$ cat config.mk
export PLATFORM = ihp-sg13g2
export DESIGN_NAME = conv2_ctrl
export DESIGN_NICKNAME = d
export VERILOG_FILES = /design/src/rtl/lenet_pkg.sv /design/src/rtl/conv_addr_gen.sv /design/src/rtl/conv2_ctrl.sv
export SDC_FILE = /design/constraint.sdc
export NUM_CORES = 1
export LEC_CHECK = 0
export BUFFER_PORTS_ARGS = -buffer_cell sg13g2_buf_2
export CORE_MARGIN = 30
export CORE_UTILIZATION = 50
export CTS_CLUSTER_SIZE = 4
export DETAILED_ROUTE_END_ITERATION = 16
export MAX_ROUTING_LAYER = Metal4
export PLACE_DENSITY = 0.72
export SETUP_SLACK_MARGIN = 0.3
export SLEW_MARGIN = 25
export SYNTH_ARGS = -nofsm -noshare
export SYNTH_HDL_FRONTEND = slang
export SYNTH_SLANG_ARGS = --single-unit
$ cat constraint.sdc
create_clock -name clk -period 1.2 [get_ports clk]
set_input_delay 0 -clock clk [delete_from_list [all_inputs] [get_ports clk]]
set_output_delay 0 -clock clk [all_outputs]
set_load 0.02 [all_outputs]
$ cat src/rtl/lenet_pkg.sv
// rtl/lenet_pkg.sv - shared LeNet layer constants, C3 sequencer state and tap tag types
package lenet_pkg;

  // C3 (conv2) geometry
  localparam int C3_IN_DIM    = 14;
  localparam int C3_K         = 5;
  localparam int C3_OUT_DIM   = C3_IN_DIM - C3_K + 1;
  localparam int C3_RD_LAT    = 1;
  localparam int C3_EXEC_LAT  = 2;
  localparam int C3_WR_STAGES = 1 + C3_EXEC_LAT;

  localparam int S2_AW = 8;
  localparam int F4_AW = 7;

  typedef enum logic [1:0] {
    ST_IDLE  = 2'd0,
    ST_RUN   = 2'd1,
    ST_DRAIN = 2'd2,
    ST_DONE  = 2'd3
  } conv_state_e;

  // Tag travelling alongside each S2 read until the data reaches the MAC array
  typedef struct packed {
    logic             valid;
    logic             first;
    logic             last;
    logic [F4_AW-1:0] waddr;
  } tap_tag_t;

endpackage

$ cat src/rtl/conv_addr_gen.sv
// rtl/conv_addr_gen.sv - C3 window/tap counters with incremental S2 read address
module conv_addr_gen
  import lenet_pkg::*;
(
  input  logic             clk,
  input  logic             rst_n,
  input  logic             clr,
  input  logic             adv,
  output logic [S2_AW-1:0] s2_raddr,
  output logic             first_tap,
  output logic             last_tap,
  output logic             last_window,
  output logic [F4_AW-1:0] win_idx
);

  localparam logic [2:0]       KC_MAX   = 3'(C3_K - 1);
  localparam logic [3:0]       POS_MAX  = 4'(C3_OUT_DIM - 1);
  localparam logic [F4_AW-1:0] WIN_MAX  = F4_AW'(C3_OUT_DIM * C3_OUT_DIM - 1);
  // Offset jump from the end of one kernel row to the start of the next
  localparam logic [S2_AW-1:0] KR_STEP  = S2_AW'(C3_IN_DIM - C3_K + 1);
  // Base jump at a row wrap: the normal +1 column step plus K-1 to skip the kernel overhang
  localparam logic [S2_AW-1:0] ROW_STEP = S2_AW'(1 + (C3_K - 1));

  logic [2:0]       kc_q, kc_d, kr_q, kr_d;
  logic [3:0]       col_q, col_d, row_q, row_d;
  logic [S2_AW-1:0] base_q, base_d, off_q, off_d;
  logic [F4_AW-1:0] widx_q, widx_d;

  // Advance the tap/window counters and the base/offset address terms on each issued read
  always_comb begin
    kc_d   = kc_q;
    kr_d   = kr_q;
    col_d  = col_q;
    row_d  = row_q;
    base_d = base_q;
    off_d  = off_q;
    widx_d = widx_q;
    if (clr) begin
      kc_d   = '0;
      kr_d   = '0;
      col_d  = '0;
      row_d  = '0;
      base_d = '0;
      off_d  = '0;
      widx_d = '0;
    end else if (adv) begin
      if (kc_q != KC_MAX) begin
        kc_d  = kc_q + 3'd1;
        off_d = off_q + S2_AW'(1);
      end else begin
        kc_d = '0;
        if (kr_q != KC_MAX) begin
          kr_d  = kr_q + 3'd1;
          off_d = off_q + KR_STEP;
        end else begin
          kr_d   = '0;
          off_d  = '0;
          widx_d = (widx_q == WIN_MAX) ? '0 : widx_q + F4_AW'(1);
          if (col_q != POS_MAX) begin
            col_d  = col_q + 4'd1;
            base_d = base_q + S2_AW'(1);
          end else begin
            col_d = '0;
            if (row_q != POS_MAX) begin
              row_d  = row_q + 4'd1;
              base_d = base_q + ROW_STEP;
            end else begin
              row_d  = '0;
              base_d = '0;
            end
          end
        end
      end
    end
  end

  // Counter and address-term registers
  always_ff @(posedge clk or negedge rst_n) begin
    if (!rst_n) begin
      kc_q   <= '0;
      kr_q   <= '0;
      col_q  <= '0;
      row_q  <= '0;
      base_q <= '0;
      off_q  <= '0;
      widx_q <= '0;
    end else begin
      kc_q   <= kc_d;
      kr_q   <= kr_d;
      col_q  <= col_d;
      row_q  <= row_d;
      base_q <= base_d;
      off_q  <= off_d;
      widx_q <= widx_d;
    end
  end

  // Address and position flags for the tap currently presented
  always_comb begin
    s2_raddr    = base_q + off_q;
    first_tap   = (kc_q == '0) && (kr_q == '0);
    last_tap    = (kc_q == KC_MAX) && (kr_q == KC_MAX);
    last_window = (col_q == POS_MAX) && (row_q == POS_MAX);
    win_idx     = widx_q;
  end

endmodule

$ cat src/rtl/conv2_ctrl.sv
// rtl/conv2_ctrl.sv - C3 (conv2) layer sequencer: S2 tap reads, MAC control, F4 writes
module conv2_ctrl
  import lenet_pkg::*;
(
  input  logic             clk,
  input  logic             rst_n,
  input  logic             start,
  output logic             busy,
  output logic             done,
  input  logic             s2_gnt,
  output logic             s2_re,
  output logic [S2_AW-1:0] s2_raddr,
  output logic             mac_clr,
  output logic             mac_en,
  output logic             f4_we,
  output logic [F4_AW-1:0] f4_waddr
);

  conv_state_e state_q, state_d;

  tap_tag_t tap_q [C3_RD_LAT];
  tap_tag_t tap_d [C3_RD_LAT];
  tap_tag_t tap_out;

  logic [C3_WR_STAGES-1:0] wr_v_q, wr_v_d;
  logic [F4_AW-1:0]        wr_a_q [C3_WR_STAGES];
  logic [F4_AW-1:0]        wr_a_d [C3_WR_STAGES];

  logic             first_tap, last_tap, last_window, pipe_idle;
  logic [F4_AW-1:0] win_idx;

  conv_addr_gen u_addr_gen (
    .clk         (clk),
    .rst_n       (rst_n),
    .clr         (state_q == ST_IDLE),
    .adv         (s2_re),
    .s2_raddr    (s2_raddr),
    .first_tap   (first_tap),
    .last_tap    (last_tap),
    .last_window (last_window),
    .win_idx     (win_idx)
  );

  // Pipelines hold nothing beyond the final F4 write stage, so the next cycle ends the drain
  always_comb begin
    pipe_idle = (wr_v_q[C3_WR_STAGES-2:0] == '0);
    for (int i = 0; i < C3_RD_LAT; i++) begin
      if (tap_q[i].valid) pipe_idle = 1'b0;
    end
  end

  // FSM state register
  always_ff @(posedge clk or negedge rst_n) begin
    if (!rst_n) state_q <= ST_IDLE;
    else        state_q <= state_d;
  end

  // FSM next-state logic
  always_comb begin
    state_d = state_q;
    case (state_q)
      ST_IDLE:  if (start) state_d = ST_RUN;
      ST_RUN:   if (s2_re && last_tap && last_window) state_d = ST_DRAIN;
      ST_DRAIN: if (pipe_idle) state_d = ST_DONE;
      ST_DONE:  state_d = ST_IDLE;
      default:  state_d = ST_IDLE;
    endcase
  end

  // FSM and pipeline-driven outputs
  always_comb begin
    busy     = (state_q == ST_RUN) || (state_q == ST_DRAIN);
    done     = (state_q == ST_DONE);
    s2_re    = (state_q == ST_RUN) && s2_gnt;
    tap_out  = tap_q[C3_RD_LAT-1];
    mac_en   = tap_out.valid;
    mac_clr  = tap_out.valid && tap_out.first;
    f4_we    = wr_v_q[C3_WR_STAGES-1];
    f4_waddr = wr_a_q[C3_WR_STAGES-1];
  end

  // Tap tag follows the S2 read latency; a stalled cycle enters as a bubble
  always_comb begin
    tap_d[0].valid = s2_re;
    tap_d[0].first = first_tap;
    tap_d[0].last  = last_tap;
    tap_d[0].waddr = win_idx;
    for (int i = 1; i < C3_RD_LAT; i++) tap_d[i] = tap_q[i-1];
  end

  // Write tag enters when the last tap of a window reaches the MAC, then shifts freely
  always_comb begin
    wr_v_d    = {wr_v_q[C3_WR_STAGES-2:0], tap_out.valid & tap_out.last};
    wr_a_d[0] = tap_out.waddr;
    for (int i = 1; i < C3_WR_STAGES; i++) wr_a_d[i] = wr_a_q[i-1];
  end

  // Tap and write delay-line registers
  always_ff @(posedge clk or negedge rst_n) begin
    if (!rst_n) begin
      for (int i = 0; i < C3_RD_LAT; i++) tap_q[i] <= '0;
      wr_v_q <= '0;
      for (int i = 0; i < C3_WR_STAGES; i++) wr_a_q[i] <= '0;
    end else begin
      for (int i = 0; i < C3_RD_LAT; i++) tap_q[i] <= tap_d[i];
      wr_v_q <= wr_v_d;
      for (int i = 0; i < C3_WR_STAGES; i++) wr_a_q[i] <= wr_a_d[i];
    end
  end

endmodule
==> flow_summary_export.csv <==
group,metric,value,unit
run_status,outcome,"finished with violations",
run_status,violations,"max-fanout violations, negative setup slack",
timing,fmax,0.707,GHz
floorplan,rows,30,
clock_tree,clock-sinks,73,
floorplan,ioPinCount,25,
timing,rsz0062_at_grt,"true",
detailed_routing,drc,0,
placed_design,post_dp_cell_area,7010,um^2
detailed_routing,drt_iter0_drc,398,
worst_setup_path,path_cells,"xor2_1 -> buf_2 -> buf_2 -> nand3_1 -> a221oi_1 -> nor4_2 -> buf_2",
yosys,synth.distinct_cells,34,
worst_setup_path,r2r_start,"u_addr_gen.kc_q[1]",
timing,setup_viol,9,
worst_hold_path,hold_depth,5,
timing,setup_tns,-1.20,ns
global_route,grt_use_total,0.0849,
timing,worstMarginPinSlew,0.238,ns
detailed_routing,viasPerCell,6.45,
yosys,ys_seq_area_frac,0.551,
pwr,clkPwrFrac,0.219,
pwr,seqPwrFrac,0.498,
timing,setup_ws,-0.215,ns
floorplan,dieArea,30200,um^2
worst_setup_path,worst-setup-path-type,"reg2out",
clock_tree,cts_tree,"built",
detailed_routing,drt_first_pass_iters,4,
worst_setup_path,cp_max_fo,6,
floorplan,core_area,12800,um^2
worst_hold_path,hold_class,"in2reg",
global_route,overflow,0,
timing,drv_fanout,1,
finish,nNetsFinal,571,
clock_tree,clockBufferDepth,2,
worst_hold_path,worstHoldEndpoint,"u_addr_gen.kr_q[0]",
clock_tree,cts_root_buffer,"buf_4",
clock_tree,clk_latency,0.33,ns
worst_setup_path,worstPathArrival,1.41,ns
placed_design,portBuffers,24,
detailed_routing,metal4_length,1460,um
detailed_routing,wl_per_cell,26.1,um
placed_design,hpwl,8430,um
worst_hold_path,worstHoldStart,"s2_gnt",
finish,instances_no_fill,578,
yosys,syn_nets,383,
floorplan,taps,0,
worst_setup_path,crit_top_cell,"buf_2",
pwr,p_switching,2.05,mW
timing,post-route-period-util,1.18,
pwr,p_leak,318,nW
pwr,switching_share,0.257,
yosys,yosys_warnings,1,
detailed_routing,wl_metal3,5420,um
flow_run,cap_viol_max_count,0,
timing,maxSlewViolCount,0,
yosys,netlist_area,6490,um^2
pwr,p_per_area,885,nW/um^2
worst_setup_path,reg2reg_setup_slack,-0.04,ns
worst_setup_path,worst-path-buf-inv,3,
floorplan,die_w,174,um
clock_tree,cts_buffers,17,
worst_setup_path,crit_path_end_kind,"output pin",
global_route,antenna_found_initial,0,
detailed_routing,num_vias,3728,
worst_setup_path,slowest_stage,"dfrbpq_2",
detailed_routing,ant_nets,0,
timing,hold_viol_final,0,
timing,min_period,1.41,ns
floorplan,dieHeight,174,um
placed_design,gp_congestion,0.594,
yosys,synthCells,379,
pwr,p_int,5.93,mW
worst_setup_path,crit_family,"buffers and inverters",
worst_setup_path,reg2reg_depth,13,
detailed_routing,wl_metal2,8220,um
global_route,grt_first_pass_wirelength,21700,um
worst_setup_path,cp_data_required_time,1.20,ns
placed_design,dp.cells,438,
clock_tree,path_clk_slew,0.03,ns
yosys,synth-seq-cells,73,
finish,drive_gt1_frac,0.317,
floorplan,start_util,0.505,
worst_setup_path,slowest_delay,0.20,ns
finish,finish.instance_area,9010,um^2
pwr,ir_worst_vdd,10.6,mV
yosys,syn_avg_cell_area,17.1,um^2
worst_setup_path,reg2reg_to,"tap_out[8]",
pwr,power_frac_comb,0.283,
worst_setup_path,start_kind,"register",
placed_design,pre_cts_slack,-0.0203,ns
detailed_routing,wl,15100,um
pwr,power,7.98,mW
clock_tree,cts-htree-levels,4,
timing,max-slew-margin-rel,0.905,
finish,diodes,0,
global_route,grt_max_degree,17,
global_route,grt_pass1_vias,3418,
timing,fin_skew,0.00417,ns
finish,area_growth,38.9,%
Yosys cell counts:
library cell,number,share of area
dfrbpq_1,73,0.55
nand3b_1,3,0.0059
a221oi_1,7,0.016
nor2b_2,2,0.0039
nand2b_1,10,0.014
nand2_2,3,0.0050
a21oi_1,24,0.034
a21o_1,5,0.0098
or4_1,1,0.0022
inv_1,18,0.015
a22oi_1,8,0.013
xnor2_1,13,0.029
inv_4,2,0.0034
nor2_2,2,0.0034
nor2_1,32,0.036
o21ai_1,52,0.073
nand2_1,30,0.034
or3_2,1,0.0022
nor3_1,9,0.013
and2_1,12,0.017
or2_1,4,0.0056
and4_1,1,0.0022
nor3_2,2,0.0050
and3_1,1,0.0020
buf_2,6,0.0084
a21oi_2,2,0.0045
buf_1,7,0.0078
buf_4,6,0.013
nand4_1,9,0.015
nor2b_1,1,0.0014
nor4_1,4,0.0067
nand3_1,19,0.027
and3_2,1,0.0020
xor2_1,9,0.020
cells in the final DEF (no fill, tap or decap), types with 4 or more instances in the layout:
| cell | n |
|---|---|
| o21ai_1 | 52 |
| a21o_1 | 5 |
| nand2_2 | 18 |
| inv_1 | 23 |
| xor2_1 | 9 |
| a21oi_2 | 11 |
| or2_1 | 4 |
| buf_8 | 33 |
| nand3_1 | 19 |
| nor3_1 | 4 |
| a221oi_1 | 7 |
| and2_2 | 4 |
| a22oi_1 | 8 |
| buf_16 | 4 |
| buf_4 | 8 |
| nand2b_1 | 10 |
| nand4_1 | 9 |
| nor2_1 | 17 |
| a21oi_1 | 15 |
| nor3_2 | 7 |
| xnor2_1 | 13 |
| nor2_2 | 17 |
| and2_1 | 8 |
| dfrbpq_1 | 49 |
| nand2_1 | 15 |
| buf_1 | 117 |
| dfrbpq_2 | 24 |
| buf_2 | 46 |
power groups by stage:
stage / clock network, mW / registers [mW] / logic, mW
after global routing: 1.89 / 3.99 / 2.40
after floorplan: 0 / 3.94 / 0.998
after CTS: 1.76 / 3.93 / 1.88
after global placement: 0 / 3.96 / 1.29
after detailed placement: 0 / 3.98 / 1.33
final: 1.74 / 3.97 / 2.26
area by class of cell:
class,count,area [um^2]
Timing Repair Buffer,188,1960
Fill cell,546,3840
Clock inverter,7,38.1
Sequential cell,73,3620
Inverter,20,127
Multi-Input combinational cell,267,2830
Clock buffer,23,435
how the worst max path moves through the flow:
stage / endpoint / startpoint / depth (start not counted) / slack [ns]
floorplan: u_addr_gen.base_q[5] / u_addr_gen.col_q[0] / 7 / 0.13
global placement: u_addr_gen.base_q[7] / u_addr_gen.col_q[0] / 6 / 0.007
detailed placement: u_addr_gen.row_q[3] / u_addr_gen.kc_q[1] / 7 / -0.02
CTS: s2_raddr[7] / u_addr_gen.off_q[1] / 8 / -0.20
global route: s2_raddr[7] / u_addr_gen.off_q[7] / 7 / -0.30
finish: s2_raddr[7] / u_addr_gen.off_q[7] / 7 / -0.21
sequential cells by signal, indices dropped and copies added, names as in the netlist, 4 cells and up:
register,flops
u_addr_gen.row_q,4
u_addr_gen.col_q,4
tap_out,9
u_addr_gen.win_idx,7
u_addr_gen.off_q,8
wr_a_d,14
f4_waddr,7
u_addr_gen.base_q,8
per-stage QoR:
stage | hold slack, ns | utilization
after CTS | 0.0288 | 0.670
final | 0.0453 | 0.701
after detailed placement | 0.184 | 0.545
after floorplan | 0.0970 | -
after global placement | 0.184 | 0.545
after global routing | 0.0424 | 0.701
worst register-to-register path, stage by stage, from the launching register on:
cell      delay (ns)
dfrbpq_2        0.19
nor2_2          0.07
buf_1           0.08
buf_1           0.07
buf_1           0.06
buf_1           0.07
buf_1           0.07
buf_1           0.07
buf_1           0.07
buf_2           0.08
buf_8           0.07
buf_8           0.06
nand2_2         0.05
nor3_2          0.10
repair_timing:
action | in CTS | in global routing
gates cloned | 0 | 0
setup buffers | 82 | 25
pin swaps | 54 | 56
setup endpoints to repair | 48 | 51
endpoints found under the hold margin | 4 | 0
hold buffers | 3 | 0
gates resized for setup | 73 | 40
layer usage:
layer,vias to the layer above,share of wire,global-route usage
Metal3,241,0.36,0.0820
Metal1,1766,-,-
Metal4,0,0.097,0.00334
Metal2,1721,0.54,0.170
Metal5,-,0,-
kinds of logic (layout without fill, tap and decap cells):
| logic type | after synthesis | in the layout | synth area share |
|---|---|---|---|
| AOI/OAI and AO/OA | 98 | 98 | 0.150 |
| xor gates and xnor gates | 22 | 22 | 0.0492 |
| buffers and inverters | 39 | 238 | 0.0481 |
| DFF | 73 | 73 | 0.551 |
| and+or+nand+nor | 147 | 147 | 0.202 |
(Power assumes the default switching activity.)
